File: config.mk
export PLATFORM = asap7
export DESIGN_NAME = mic1_microsequencer
export DESIGN_NICKNAME = d
export VERILOG_FILES = /design/src/rtl/mic1_microsequencer.sv
export SDC_FILE = /design/constraint.sdc
export NUM_CORES = 1
export LEC_CHECK = 0
export BUFFER_PORTS_ARGS = -buffer_cell BUFx2_ASAP7_75t_R
export CORE_ASPECT_RATIO = 0.7
export CORE_MARGIN = 0.75
export CORE_UTILIZATION = 47
export CORNER = BC
export DETAILED_ROUTE_END_ITERATION = 7
export PLACE_DENSITY = 0.87
export SLEW_MARGIN = 20
export SYNTH_ARGS = -nofsm -noshare
export SYNTH_HDL_FRONTEND = slang
export SYNTH_SLANG_ARGS = --single-unit
File: constraint.sdc
# times in ps, capacitances in fF
create_clock -name clk -period 176 [get_ports clk]
set_clock_uncertainty 10 [all_clocks]
set_input_delay 17.6 -clock clk [delete_from_list [all_inputs] [get_ports clk]]
set_output_delay 17.6 -clock clk [all_outputs]
set_load 10 [all_outputs]
File: src/rtl/mic1_microsequencer.sv
// MIC-1 microprogram sequencer: holds the MPC, fetches into the MIR, forms the next address
// from NEXT_ADDRESS/JAM/JMPC, and stalls on memory or halts on a halt address or bad ALU code.
module mic1_microsequencer #(
    parameter logic [8:0] RESET_ADDR = 9'h000,
    parameter logic [8:0] HALT_ADDR  = 9'h1FF
) (
    input  logic        clk,
    input  logic        rst,
    input  logic        start,
    output logic [8:0]  cs_addr,
    input  logic [35:0] cs_data,
    input  logic [7:0]  mbr,
    input  logic        alu_n,
    input  logic        alu_z,
    input  logic        mem_busy,
    output logic [35:0] mir,
    output logic        mir_valid,
    output logic [5:0]  alu_ctrl,
    output logic        n_flag,
    output logic        z_flag,
    output logic        busy,
    output logic        halted,
    output logic        err
);

    localparam logic [2:0] StIdle  = 3'd0;
    localparam logic [2:0] StFetch = 3'd1;
    localparam logic [2:0] StExec  = 3'd2;
    localparam logic [2:0] StStall = 3'd3;
    localparam logic [2:0] StHalt  = 3'd4;

    localparam logic [5:0] AluZero = 6'b010000;

    logic [2:0]  state_q, state_d;
    logic [8:0]  mpc_q, mpc_d;
    logic [35:0] mir_q, mir_d;
    logic        n_q, n_d;
    logic        z_q, z_d;
    logic        err_q, err_d;
    logic        alu_legal;
    logic [8:0]  next_mpc;

    always_comb begin
        unique case (mir_q[21:16])
            6'b011000, 6'b010100, 6'b011010, 6'b101100,
            6'b111100, 6'b111101, 6'b111001, 6'b110101,
            6'b111111, 6'b110110, 6'b111011, 6'b001100,
            6'b011100, 6'b010000, 6'b110001, 6'b110010: alu_legal = 1'b1;
            default:                                    alu_legal = 1'b0;
        endcase
    end

    // Bitwise OR composition, no carry between the JAM bit and the JMPC byte.
    always_comb begin
        next_mpc[8]   = mir_q[35] | (mir_q[25] & alu_n) | (mir_q[24] & alu_z);
        next_mpc[7:0] = mir_q[34:27] | (mir_q[26] ? mbr : 8'h00);
    end

    always_comb begin
        state_d = state_q;
        mpc_d   = mpc_q;
        mir_d   = mir_q;
        n_d     = n_q;
        z_d     = z_q;
        err_d   = err_q;
        case (state_q)
            StIdle: begin
                mpc_d = RESET_ADDR;
                if (start) begin
                    state_d = StFetch;
                    err_d   = 1'b0;
                end
            end
            StFetch: begin
                mir_d   = cs_data;
                state_d = StExec;
            end
            StExec: begin
                n_d = alu_n;
                z_d = alu_z;
                if (!alu_legal) begin
                    state_d = StHalt;
                    err_d   = 1'b1;
                end else begin
                    mpc_d = next_mpc;
                    if (next_mpc == HALT_ADDR) begin
                        state_d = StHalt;
                    end else if (mem_busy) begin
                        state_d = StStall;
                    end else begin
                        state_d = StFetch;
                    end
                end
            end
            StStall: begin
                if (!mem_busy) begin
                    state_d = StFetch;
                end
            end
            StHalt: begin
                if (start) begin
                    state_d = StFetch;
                    mpc_d   = RESET_ADDR;
                    err_d   = 1'b0;
                end
            end
            default: begin
                state_d = StIdle;
                mpc_d   = RESET_ADDR;
            end
        endcase
    end

    always_ff @(posedge clk or posedge rst) begin
        if (rst) begin
            state_q <= StIdle;
            mpc_q   <= RESET_ADDR;
            mir_q   <= 36'h0;
            n_q     <= 1'b0;
            z_q     <= 1'b0;
            err_q   <= 1'b0;
        end else begin
            state_q <= state_d;
            mpc_q   <= mpc_d;
            mir_q   <= mir_d;
            n_q     <= n_d;
            z_q     <= z_d;
            err_q   <= err_d;
        end
    end

    always_comb begin
        cs_addr   = mpc_q;
        mir       = mir_q;
        mir_valid = (state_q == StExec);
        alu_ctrl  = (mir_valid && alu_legal) ? mir_q[21:16] : AluZero;
        n_flag    = n_q;
        z_flag    = z_q;
        busy      = (state_q == StFetch) || (state_q == StExec) || (state_q == StStall);
        halted    = (state_q == StHalt);
        err       = err_q;
    end

endmodule

---- Word level (Yosys, flattened, before mapping) ----
Memories as Yosys holds them, arrays and structs flattened.
Index checks and enable logic that the tools add are counted.
word-level totals
  ROM bits ................................ 64
  bits of input ports ..................... 50
  flip-flop bits (word level) ............. 51
  memories ................................ 1
operators by class
  mux-type cells .......................... 14
  reduce and logical (&&, ||, !) cells .... 10
  eq/ne operators ......................... 10
  bitwise gates (word level) .............. 6
memory list
  memory           words  bits a word  rd ports  clocked after memory_dff  write ports  RTL line  RTL
  (no name shown)  64     1            1         0                         0            44        unique case (mir_q[21:16])
operator list
  kind                number
  $pmux 9 s3          1
  $mux 9              2
  $mux 3              4
  $pmux 3 s4          1
  $eq 9x9->1 const B  1
  $mux 8              1
  $or 8x8->8          1
  $eq 3x2->1 const B  2
  $mux 6              1
  $ne 2x2->1 const B  3
  $reduce_and 3->1    2
  $ne 2x1->1 const B  2
  $reduce_or 2->1     2
  $eq 3x1->1 const B  1
  $eq 3x3->1 const B  1
  $logic_not 3->1     1
  $and 1x1->1         2
  $logic_or 1x1->1    2
  $mux 1              2
  $mux 2              1
  $or 1x1->1          2
  $pmux 1 s2          1
  $reduce_and 2->1    1
  $reduce_bool 2->1   1
  other kinds (2)     2

---- Longest topological paths before layout ----
Gate-level depths: netlist of run 1.
  word-level depth ........................ 7
  gate-level depth with buffers ........... 6

---- Worst setup path before layout of run 1 ----
OpenSTA, ideal clock, no wires.
  path kind ............................... register -> output
  from .................................... reg mir_q[18], in the netlist mir[18]
  to ...................................... out alu_ctrl[4]
  path slack .............................. -43.6 ps
  arrival time ............................ 192.0 ps
  stages on the path, launching flop included .. 7
  path through ............................ DFFASRHQNx1 > INVx1 > OA21x2 > OA21x2 > AOI21x1 > BUFx6f > NAND2x1
between the ends
  longest elaborated chain between the ends .. 3
RTL lines
  what                      RTL line  RTL
  start: declaration        36        logic [35:0] mir_q, mir_d;
  start signal: assignment  125       mir_q <= mir_d;
  $mem_v2 64x1              n/a
  $logic_and 1x1->1         136       alu_ctrl = (mir_valid && alu_legal) ? mir_q[21:16] : AluZero;
  $mux 6                    136
  end: declaration          18        output logic [5:0] alu_ctrl,
Every way passes these cells.

---- Worst setup path in the final report of run 1 ----
  from .................................... reg mir_q[17], in the netlist mir[17]
  to ...................................... out alu_ctrl[2]
The elaborated chain is that of the path after synthesis.

==> summary by stage, run 1 <==
Setup path
In this design, the stage delay of the slowest critical-path cell is 55 ps. The critical-path cell with the highest stage delay is DFFASRHQNx1_ASAP7_75t_R. The critical path is of the flop to primary output type. The critical path contains buffers and inverters numbering 3 combined. Walking the worst path, the cells encountered are INVx2, AND3x1, OR4x1, AOI21x1, BUFx6f, AND2x4, BUFx12f. Data on the critical path arrives at its endpoint at 232 ps.

The kind of start point of the critical path is a flop. The largest fanout on the critical path is 4. The kind of cell adding the most delay to the critical path is simple AND/OR/NAND/NOR gates. The data required time at the worst endpoint is 148 ps. The critical path endpoint category is a primary output.

Logic synthesis
After synthesis, the largest family of logic cells by area is simple AND/OR/NAND/NOR gates. For this run, the number of Yosys warnings is 1. The simple-gate area share of the yosys netlist is 0.214. The portion of the post-synthesis area used by sequential elements is 0.488. Ranked by total cell area, the synthesized netlist is headed by DFFASRHQNx1_ASAP7_75t_R, NAND2x1_ASAP7_75t_R, OA21x2_ASAP7_75t_R. The largest area contributor in the synthesized netlist is DFFASRHQNx1_ASAP7_75t_R. The post-synthesis sequential element count is 51.

The netlist uses 25 different library cells. After synthesis the cells add up to 39.6 sq um. For this run, asynchronously set or reset flops after synthesis account for 1.00. The top-area cell type share of the netlist area is 0.488. The adder-cell share of the synthesized area is 0. For this run, the leading register cell type out of synthesis is DFFASRHQNx1_ASAP7_75t_R. The number of instances in the synthesized netlist is 291. The mean instance size in the synthesized netlist is 0.136 sq um. Of the total synthesized cell area, the portion taken by XOR and XNOR cells is 0. The post-synthesis compound-gate area fraction is 0.205.

Placed design
The congestion estimate from routability-driven global placement came to 0.607. Input and output buffers added on the ports amount to 106. The half-perimeter wire length after detailed placement is 681 microns. The worst slack at placement is -37.7 ps.

Global route
The final global-route overflow total is 0. The largest net degree at the start of global routing is 52. The first global-routing pass estimated 2.00 mm of wire.

The via count of the first global-routing pass came to 4192. Across every metal layer, demand over resource in global routing totals 0.138.

Route
The final wirelength is 1.65 mm. The number of vias per cell after detailed routing is 6.91. The final routed DRC violation total is 0. The average wire per cell in the routed design is 2.40 microns.

The pre-antenna-repair detailed-routing pass consisted of 5 iterations. Across all layers, the routed design uses 4744 vias. The count of nets left with antenna violations once routing finished came out at 0. The number of design-rule violations left by the first detailed-router iteration is 146.

Clocking
The clock-pin slew reported for the worst setup and hold paths after clock tree synthesis is 31 ps. The later pin in the worst-skew pair is clocked with a latency of 50 ps. The number of clock sinks seen by CTS is 51.

The total clock buffers created by CTS is 5. TritonCTS built the clock tree. The clock tree synthesis step divided the H-tree into 2 levels. The clock root buffer is BUFx4_ASAP7_75t_R. The maximum clock path buffer count is 2.

Timing
The number of max-slew violations in the final report is 0. The aggregate negative setup slack is -2027 ps. The smallest clock period supported by the final layout is computed as 260 ps. The smallest hold slack is -3.75 ps. Setup repair after global routing could not meet its margin everywhere. In the post-route analysis, the smallest setup slack over all paths is -83.6 ps. Setup violations remaining at the end of the flow were counted as 64.

The worst pin sits at a relative slew slack of 0.586. Dividing the final minimum period by the clock period gives 1.48. The hold violation count in the final report is 2. The slew at the pin closest to its max-slew limit is 132 ps. Timing would allow up to 3.85 GHz.

Pwr
The maximum vdd drop is 0.0326 V. The design draws 4.52 mW. Dividing total power by cell area gives a power density of 62500 mW/mm^2.

The leakage power summed over all cells is 45.3 nW.

Floorplan
The region available for standard cell placement spans 82.9 sq um. The floorplan has 28 rows. The height of the die is 9.18 microns. The die is 12.5 microns wide. The die outline area is 114 sq um.

The number of top-level pins is 107. The initial utilization of the core area, before any placement, comes to 0.478.

Final layout
The leading cell type in the layout, fill and taps excluded is BUFx2_ASAP7_75t_R. The post-layout net count is 680. Leaving out fill and tap cells, the most frequent cells in the layout are BUFx2_ASAP7_75t_R, DFFASRHQNx1_ASAP7_75t_R, TIEHIx1_ASAP7_75t_R, BUFx3_ASAP7_75t_R, OA21x2_ASAP7_75t_R.

The share of cells above drive strength 1 is 0.664. The antenna diode instance count is 0. Compared with the post-synthesis result, the final layout area differs by 82.6%. Once layout is complete, the utilization of the core stands at 0.872.

Job
The reported max-cap violation count is 0.

Outcome
The flow ran to the end, but the final reports show violations. The final reports fail on hold timing, setup timing.

Hold path
The class of the tightest hold or removal check is input pin to flop.
-- layout make-up --
cell class                 count  area [sq um]
inverter                      55          2.73
clock buffer                   6         0.583
tap                           56          1.63
sequential                    51          19.3
tie                           51          2.23
fill                         225          10.6
clock inverter                 2         0.190
timing repair buffer         296          26.4
multi-input combinational    170          19.2
-- stage by stage --
| step | cells | instance area (sq um) |
|---|---|---|
| 6_report | 687 | 72.3 |
| 2_1_floorplan | 341 | 42.4 |
| 4_1_cts | 661 | 68.1 |
| 3_3_place_gp | 522 | 53.6 |
| 3_5_place_dp | 522 | 53.6 |
| 5_1_grt | 687 | 72.3 |
-- cells in the mapped netlist (2+ instances only) --
library cell and count:
INVx1_ASAP7_75t_R 52, AND3x1_ASAP7_75t_R 10, OAI21x1_ASAP7_75t_R 2, OA22x2_ASAP7_75t_R 5
INVx2_ASAP7_75t_R 2, BUFx2_ASAP7_75t_R 14, AO21x1_ASAP7_75t_R 10, OA21x2_ASAP7_75t_R 42
NAND2x1_ASAP7_75t_R 49, DFFASRHQNx1_ASAP7_75t_R 51, OR3x1_ASAP7_75t_R 21, AND2x2_ASAP7_75t_R 7
AND4x1_ASAP7_75t_R 3, AO221x2_ASAP7_75t_R 4, AO221x1_ASAP7_75t_R 6, OR4x1_ASAP7_75t_R 2
OR2x2_ASAP7_75t_R 3
-- worst paths after layout --
check                      cells past startpoint  slack [ps]         from           to
min in group asynchronous                      4           2          rst      mir[11]
max reg2reg                                    8         -53      mir[17]   cs_addr[2]
max                                            7         -84      mir[17]  alu_ctrl[2]
max in group asynchronous                      4         116          rst      mir[24]
min reg2reg                                    2          41      mir[24]      mir[24]
min                                            4          -4  cs_data[21]      mir[21]
-- worst min-delay path, cell delays in order --
cell and delay (ps):
BUFx2_ASAP7_75t_R 11, BUFx2_ASAP7_75t_R 13, BUFx2_ASAP7_75t_R 13, OA21x2_ASAP7_75t_R 17
-- timing repair --
| action | in CTS | in global routing |
|---|---|---|
| gates resized for setup | 89 | 53 |
| hold buffers | 111 | 10 |
| gates cloned | 6 | 2 |
| pin swaps | 6 | 13 |
| hold endpoints to repair | 83 | 10 |
| setup buffers | 14 | 21 |
| setup endpoints to repair | 56 | 66 |
-- cell families (layout without fill, tap and decap cells) --
group | count (synthesis) | count (layout)
flip-flops | 51 | 51
AO/OA/AOI/OAI | 73 | 73
other | 1 | 51
AND/OR/NAND/NOR | 96 | 97
buffers and inverters | 70 | 359
-- where the power goes --
group          internal (mW)  switching (mW)  total (mW)
combinational           1.46            1.83        3.29
clock                 0.0849           0.168       0.252
sequential             0.742           0.228       0.970
-- flip-flops by register name, summed over array words and instances (netlist names) --
signal / flops
mir: 36
cs_addr: 9
state_q: 3
err: 1
n_flag: 1
z_flag: 1
-- metal layers --
layer  vias to the layer above  wire length [microns]  GRT usage  part of all wire
M7                           -                      4    0.00354            0.0024
M6                           6                      0   0.000598                 0
M5                           6                     79     0.0412             0.048
M4                         106                    254     0.0565              0.15
M3                         611                    865      0.299              0.53
M2                        2443                    442      0.268              0.27
M1                        1572                      -          -                 -
Note: power is estimated with default switching activity, not from simulation.
==> run 2, diff against run 1 <==
--- a/config.mk
+++ b/config.mk
@@ -5,13 +5,14 @@
 export SDC_FILE = /design/constraint.sdc
 export NUM_CORES = 1
 export LEC_CHECK = 0
+export ABC_AREA = 1
 export BUFFER_PORTS_ARGS = -buffer_cell BUFx2_ASAP7_75t_R
 export CORE_ASPECT_RATIO = 0.7
 export CORE_MARGIN = 0.75
-export CORE_UTILIZATION = 47
+export CORE_UTILIZATION = 46
 export CORNER = BC
 export DETAILED_ROUTE_END_ITERATION = 7
-export PLACE_DENSITY = 0.87
+export PLACE_DENSITY = 0.85
 export SLEW_MARGIN = 20
 export SYNTH_ARGS = -nofsm -noshare
 export SYNTH_HDL_FRONTEND = slang
==> run 2 against run 1 <==
The run ends with setup timing unresolved; wire length shrank 30%; flip-flop and latch count is the same; synthesized cell count grew 0.34%; clock power shrank 13%; power shrank 7.2%; critical path type unchanged.
==> summary by stage, run 2 <==
Clocking
The maximum clock path buffer count is 2. The tree is rooted in a BUFx4_ASAP7_75t_R. The clock net in this run drives a total of 51 sinks. After clock tree synthesis, the clock-pin slew on the worst setup and hold paths is 22 ps.

The clock latency of the later-clocked register in the worst-skew pair is 44 ps. TritonCTS created 5 clock buffers. The CTS tree is built.

The deepest level of the CTS H-tree is 2.

Route
The number of nets with antenna violations after routing is 0. The M4 wirelength from detailed routing is 140 microns. The number of detailed-route iterations in the first pass is 2. The average wire per cell in the routed design is 1.78 microns. Detailed routing inserted a total of 3932 vias.

Detailed routing placed a total of 566 microns of wire on M3. In the routed design, unresolved DRC markers number 0. In the final routing, the length of wire on M2 measures 411 microns. The final wirelength is 1.16 mm. For this block, the initial DRC count from the detailed router was 57. Using the TritonRoute via totals, the vias-per-cell ratio works out to 6.05.

Floorplan
The floorplan has 28 rows. The height of the die is 9.25 microns. The die is 12.6 microns wide. The floorplan step defined a die boundary enclosing 116 sq um.

107 I/O pins were placed. The total area inside the core boundary comes to 83.3 sq um. The initial utilization of the core area, before any placement, comes to 0.474.

Logic synthesis
After technology mapping, the gate count stands at 292. Counting instances in the post-synthesis netlist gives the leading cell types as INVx1_ASAP7_75t_R, DFFASRHQNx1_ASAP7_75t_R, AND3x1_ASAP7_75t_R. After synthesis, the cell types taking the most area are DFFASRHQNx1_ASAP7_75t_R, AND3x1_ASAP7_75t_R, AO21x1_ASAP7_75t_R. After synthesis, the mean cell area works out to 0.135 sq um. The number of warnings reported in the yosys synthesis log is 1. The post-synthesis instance area is 39.5 sq um. After synthesis, the share of flip-flops with an asynchronous set or reset is 1.00. The share of synthesized area in the top cell type comes to 0.490. Synthesis instantiated 24 different standard cells from the library. The portion of the post-synthesis area used by sequential elements is 0.490. Among all flip-flop cells after synthesis, the most frequent one is DFFASRHQNx1_ASAP7_75t_R.

The synthesized design contains 51 register bits. The largest area contributor in the synthesized netlist is DFFASRHQNx1_ASAP7_75t_R. In the post-synthesis netlist, the cell with the most instances is INVx1_ASAP7_75t_R.

Setup path
The minimum setup slack among reg-to-reg paths is -39 ps. The origin of the worst setup path is mir[17]. Data on the critical path arrives at its endpoint at 204 ps. STA classifies the critical path startpoint as a flop.

The worst stage delay on the critical path is 56 ps. On the critical path, the stage with the largest delay is an instance of DFFASRHQNx1_ASAP7_75t_R. The largest fanout on the critical path is 6. Traced cell by cell, the critical path runs through BUFx3, AOI21x1, NOR2x2, NOR2x2, AND3x2, BUFx6f.

The capture point of the worst reg-to-reg path is cs_addr[6]. The critical path start-end classification is flop to primary output. The most used cell along the critical path is NOR2x2_ASAP7_75t_R. Counting cells, the worst reg-to-reg path comes to 9.

STA classifies the critical path endpoint as a primary output. The beginning of the worst register-to-register path is mir[16]. The data required time at the worst endpoint is 148 ps.

Global route
Global routing finished with a remaining overflow of 0. The global-route wire length before repair is 1.75 mm. The largest net degree at the start of global routing is 52. The via count of the first global-routing pass is 3784.

The total track usage is 0.115.

Pwr
The leakage power summed over all cells is 37.5 nW. The power density over the cells is 62500 mW/mm^2. The worst-case IR drop observed on VDD is 0.0338 V.

The total design power is 4.19 mW.

Final layout
The antenna diode instance count is 0. The finished layout holds 650 standard cells, fillers aside. In the final layout, the share of cells above drive strength 1 is 0.519. For this run, the share of the core covered by cells in the final layout is 0.805. The register with the most flip-flops in the layout has 36 of them. The post-synthesis to final-layout area growth is 69.9%. Fill cells in the final layout number 388. The leading cell type in the layout, fill and taps excluded is BUFx2_ASAP7_75t_R. In the layout the commonest cells are BUFx2_ASAP7_75t_R, INVx1_ASAP7_75t_R, DFFASRHQNx1_ASAP7_75t_R, TIEHIx1_ASAP7_75t_R, AND3x1_ASAP7_75t_R. The final layout contains 644 nets.

Timing
Setup repair after global routing could not meet its margin everywhere. The final clock period utilization by the worst path is 1.32. On the final layout, the worst hold slack is 1.94 ps. After layout, the worst setup slack is -56.0 ps. The number of max-slew violations in the final report is 0.

Setup violations remaining at the end of the flow were counted as 60. Measured against its own limit, the worst slew margin works out to 0.769. The maximum clock rate is 4.31 GHz. The slew at the pin closest to its max-slew limit is 73.8 ps. The hold violation count in the final report came to 0. Counting I/O delays and the setup requirement, the final critical path takes 232 ps.

Placed design
Detailed placement ended at an HPWL of 672 microns. The congestion estimate from routability-driven global placement came to 0.572. The total placed cells including tap cells is 520. The number of port buffers is 106.

OpenSTA, run right after detailed placement, puts the worst setup slack at -21.1 ps.

Outcome
The run finished, with violations left. The final reports fail on setup timing.

Job
The reported max-cap violation count is 0.

Hold path
The end of the worst hold path is z_flag. The min-delay analysis places its worst path in the category input pin to flop. The start point of the worst hold path is alu_z. The worst hold path passes through 4 cells.
-- run 2: changes by cell type after synthesis, sizes merged, moves of 10 or more --
cell / change
AND3: +37
AO21: +29
AO221: -10
NAND2: -26
NOR2: +14
OA21: -42
OAI21: +18
OR3: -21
-- run 2: worst max path at each step --
stage / end / depth (start not counted)
final: alu_ctrl[0] / 6
after global routing: alu_ctrl[0] / 8
after CTS: alu_ctrl[4] / 7
after detailed placement: cs_addr[1] / 8
after global placement: alu_ctrl[2] / 5
after floorplan: cs_addr[0] / 9
-- run 2: logic make-up (layout without fill, tap and decap cells) --
kind of cell	count (synthesis)	after routing	synth area share
simple gates	93	93	0.224
buf+inv	79	331	0.112
compound gates	68	68	0.173
flops	51	51	0.490
other cells	1	51	0.00111
-- run 2: timing repair --
action / 4_1_cts / 5_1_grt
setup buffers: 8 / 17
gates resized for setup: 87 / 35
pin swaps: 25 / 6
hold buffers: 91 / 0
cloned: 7 / 4
setup endpoints to repair: 62 / 65
hold endpoints to repair: 102 / 0
-- run 2: where the power goes --
part           total [mW]  leakage [nW]  internal, mW  switching, mW
Combinational        3.11          31.3          1.24           1.87
Sequential          0.864          5.75         0.739          0.125
Clock               0.219         0.495        0.0757          0.143
Total                4.19          37.5          2.05           2.14
-- run 2: final cells by class --
| cell class | instances | area, sq um | area share |
|---|---|---|---|
| tap | 56 | 1.63 | 0.0244 |
| sequential | 51 | 19.3 | 0.288 |
| clock inverter | 2 | 0.160 | 0.00239 |
| multi-input combinational | 161 | 16.8 | 0.250 |
| clock buffer | 5 | 0.510 | 0.00761 |
| inverter | 63 | 3.12 | 0.0465 |
| timing repair buffer | 261 | 23.3 | 0.347 |
| tie | 51 | 2.23 | 0.0333 |
-- run 2: per-layer routing --
layer  track usage  vias up  share of wire
M4          0.0416       60           0.12
M7               0        -              0
M3           0.228      334           0.49
M6               0        0              0
M5          0.0321        0          0.031
M2           0.261     2070           0.36
M1               -     1468              -
-- run 2: critical path: cells and delay by family, from the launching register on --
family          cells  cell delay [ps]
flops               1               56
simple gates        3               50
buf+inv             2               39
compound gates      1               13
-- run 2: stage by stage --
stage | setup TNS (ps) | instance area (sq um)
finish | -1017 | 67.1
global route | -1291 | 67.1
CTS | -791 | 64.3
floorplan | -527 | 41.9
global placement | -326 | 52.8
detailed placement | -417 | 52.8
==> run 3, diff against run 2 <==
--- a/config.mk
+++ b/config.mk
@@ -9,10 +9,10 @@
 export BUFFER_PORTS_ARGS = -buffer_cell BUFx2_ASAP7_75t_R
 export CORE_ASPECT_RATIO = 0.7
 export CORE_MARGIN = 0.75
-export CORE_UTILIZATION = 46
+export CORE_UTILIZATION = 28
 export CORNER = BC
 export DETAILED_ROUTE_END_ITERATION = 7
-export PLACE_DENSITY = 0.85
+export PLACE_DENSITY = 0.61
 export SLEW_MARGIN = 20
 export SYNTH_ARGS = -nofsm -noshare
 export SYNTH_HDL_FRONTEND = slang
==> run 3 against run 2 <==
Wire length shrank 0.26%; combinational power shrank 2%; first-iteration DRC count shrank 21%; utilization shrank 32 points; critical path depth is the same; sequential share of layout area grew 0.11 points; design area shrank 0.37%; setup slack lost 0.85 ps; clock-buffer cell count grew 3; the run still ends with setup timing unresolved.
==> summary by stage, run 3 (synthesized netlist as in run 2, its figures left out) <==
Outcome
The flow ran to the end, but the final reports show violations. The checks that failed: setup timing.

Final layout
The top cell types in the final layout, fill and taps aside, are BUFx2_ASAP7_75t_R, INVx1_ASAP7_75t_R, DFFASRHQNx1_ASAP7_75t_R, TIEHIx1_ASAP7_75t_R, AND3x1_ASAP7_75t_R. The share of cells above drive strength 1 is 0.509. The number of antenna diodes in the final layout is 0.

Measured on the finished design, the core utilization comes to 0.486. After routing the design area is 66.8 sq um. The post-layout net count is 632.

The leading cell type in the layout, fill and taps excluded is BUFx2_ASAP7_75t_R. The register with the most flip-flops in the layout has 36 of them. Relative to the synthesized area, the layout overhead comes to 69.3%. Counting the fill cells in the layout gives 712.

Setup path
The critical path endpoint category is a primary output. The signal on the critical path passes through BUFx3, AOI21x1, NOR2x2, NOR2x2, AND3x2, BUFx6f. The critical path in this run is classified as flop to primary output. The startpoint identified for the worst register-to-register timing path is mir[16]. The kind of start point of the critical path is a flop.

The number of buffers and inverters on the critical path is 2. The number of cells on the worst reg-to-reg path is 9. Of all nets on the critical path, the largest fanout is 6.

The critical-path cell with the highest stage delay is DFFASRHQNx1_ASAP7_75t_R. In this design, the largest share of critical-path delay is due to flip-flops. The capture point of the worst reg-to-reg path is cs_addr[1]. For this run, the slowest stage of the critical path takes 58 ps. Data on the critical path arrives at its endpoint at 205 ps. STA puts the critical path data required time at 148 ps. Among the stages of the critical path, the cell type that occurs most often is NOR2x2_ASAP7_75t_R. The setup check on the worst reg-to-reg path leaves a slack of -43 ps.

Timing
Headroom to the max-slew limit came out at 0.736. Setup violations remaining at the end of the flow were counted as 52. Setup repair after global routing could not meet its margin everywhere. The hold violation count in the final report is 0.

The slew at the pin closest to its max-slew limit is 84.6 ps. In the finished design, the share of the clock period the worst path needs comes to 1.32. The final critical path time including I/O delays and setup is 233 ps. The number of max-slew violations in the final report came to 0. The worst-case setup margin in the final layout is -56.9 ps. Static timing analysis puts the maximum clock frequency at 4.29 GHz.

Floorplan
107 I/O pins were placed. The core region is 138 sq um. The height of the die is 11.4 microns. The die extent in x is 15.7 microns. The die covers 179 sq um. The floorplan has 36 rows.

The initial core utilization is 0.287.

Placed design
The number of port buffers is 106. Detailed placement finished with a half-perimeter wire length of 716 microns. The global placer's final weighted congestion is 0.533. The placed instances occupy a cell area of 53.1 sq um. The worst slack at placement is -20.0 ps.

Clocking
No sink is reached through more buffers than the 2 on the longest clock path. The tree is rooted in a BUFx4_ASAP7_75t_R. The clock latency of the later-clocked register in the worst-skew pair is 44 ps.

The total clock buffers created by CTS is 5. TritonCTS built the clock tree. In this run the number of H-tree levels came out at 2.

CTS saw 51 sinks. Clock-pin slew was measured on the worst setup and hold paths at 21 ps.

Route
The number of nets with antenna violations after routing is 0. The final wirelength is 1.15 mm. The final routed DRC violation total is 0. In this run, the number of DRC markers left after iteration 0 of detailed routing was 45. Dividing the detail-routed via count by the number of cells gives 5.75.

The number of detailed-route iterations in the first pass is 3. After detailed routing, the average wire length per cell comes to 1.76 microns. Summing over every cut layer, the via total after detailed routing is 3767.

Job
Max-cap violations in this run came to 0.

Pwr
The leakage power summed over all cells is 36.6 nW. Dividing total power by cell area gives a power density of 62300 mW/mm^2. The worst-case IR drop observed on VDD is 0.0121 V.

Global route
The largest net degree at the start of global routing is 52. In the global route stage, M2 resource usage came out at 0.183. The busiest metal layer after global routing is M2.

The total track usage is 0.0801. The final global-route overflow total is 0. The first global-routing pass estimated 1.85 mm of wire. The M3 global-route usage is 0.162.

The via count of the first global-routing pass came to 3920. For this run, global-route usage on M4 was measured as 0.0284.

Hold path
The end of the worst hold path is z_flag. The worst hold path belongs to the class input pin to flop. The start point of the worst hold path is alu_z. Along the worst hold path, the cell count comes to 4.
[run 3: cell count changes in the layout (fill, tap and decap cells not counted)]
cell                 change
AND3x2_ASAP7_75t_R       -1
AND3x4_ASAP7_75t_R       +1
BUFx12f_ASAP7_75t_R      +2
BUFx3_ASAP7_75t_R        -4
BUFx4_ASAP7_75t_R        -1
BUFx4f_ASAP7_75t_R       -4
BUFx6f_ASAP7_75t_R       -4
BUFx8_ASAP7_75t_R        +2
INVx3_ASAP7_75t_R        -1
INVx6_ASAP7_75t_R        -1
[run 3: repair_timing]
| item | in CTS | in global routing |
|---|---|---|
| setup buffers | 16 | 5 |
| endpoints found under the hold margin | 102 | 0 |
| hold buffers | 90 | 0 |
| gates resized for setup | 84 | 32 |
| pin swaps | 17 | 9 |
| endpoints found under the setup margin | 63 | 64 |
| cloned | 5 | 2 |
[run 3: layout make-up]
class                      instances  area, sq um  share of cell area
multi-input combinational        161         16.9               0.253
timing repair buffer             249         22.2               0.333
sequential                        51         19.3               0.289
tie                               51         2.23              0.0334
clock buffer                       8        0.933              0.0140
tap                               72         2.10              0.0314
inverter                          63         3.09              0.0463
[run 3: tightest hold or removal path: cells and delay by family]
family	cells	cell delay, ps
AOI/OAI and AO/OA	1	14
buffers and inverters	3	37
[run 3: metal layers]
layer  wire (microns)  vias up  share of wire
M4                102       59          0.089
M5                 37        0          0.032
M7                  0        -              0
M6                  0        0              0
M3                543      222           0.47
M2                468     2041           0.41
M1                  -     1445              -
[run 3: per-stage QoR]
step                      std cells  power (mW)  setup TNS [ps]  hold slack [ps]
after global routing            655        4.29           -1556            0.805
after global placement          534        3.33            -447             25.6
after CTS                       652        4.03           -1098            0.281
final                           655        4.16           -1328             1.59
after floorplan                 342        2.82            -527             10.5
after detailed placement        534        3.34            -524             25.5
[run 3: how the worst max path moves through the flow]
stage                 start  cells after the start     endpoint
floorplan           mir[16]                      9   cs_addr[0]
global placement    mir[19]                     10   cs_addr[6]
detailed placement  mir[16]                      8   cs_addr[7]
CTS                 mir[17]                      6  alu_ctrl[3]
global route        mir[19]                      8  alu_ctrl[0]
finish              mir[17]                      6  alu_ctrl[0]
[run 3: where the power goes]
| group | switching, mW | internal [mW] | total (mW) | leakage (nW) |
|---|---|---|---|---|
| Sequential | 0.120 | 0.739 | 0.860 | 5.75 |
| Clock | 0.141 | 0.127 | 0.268 | 0.728 |
| Combinational | 1.85 | 1.18 | 3.04 | 30.2 |
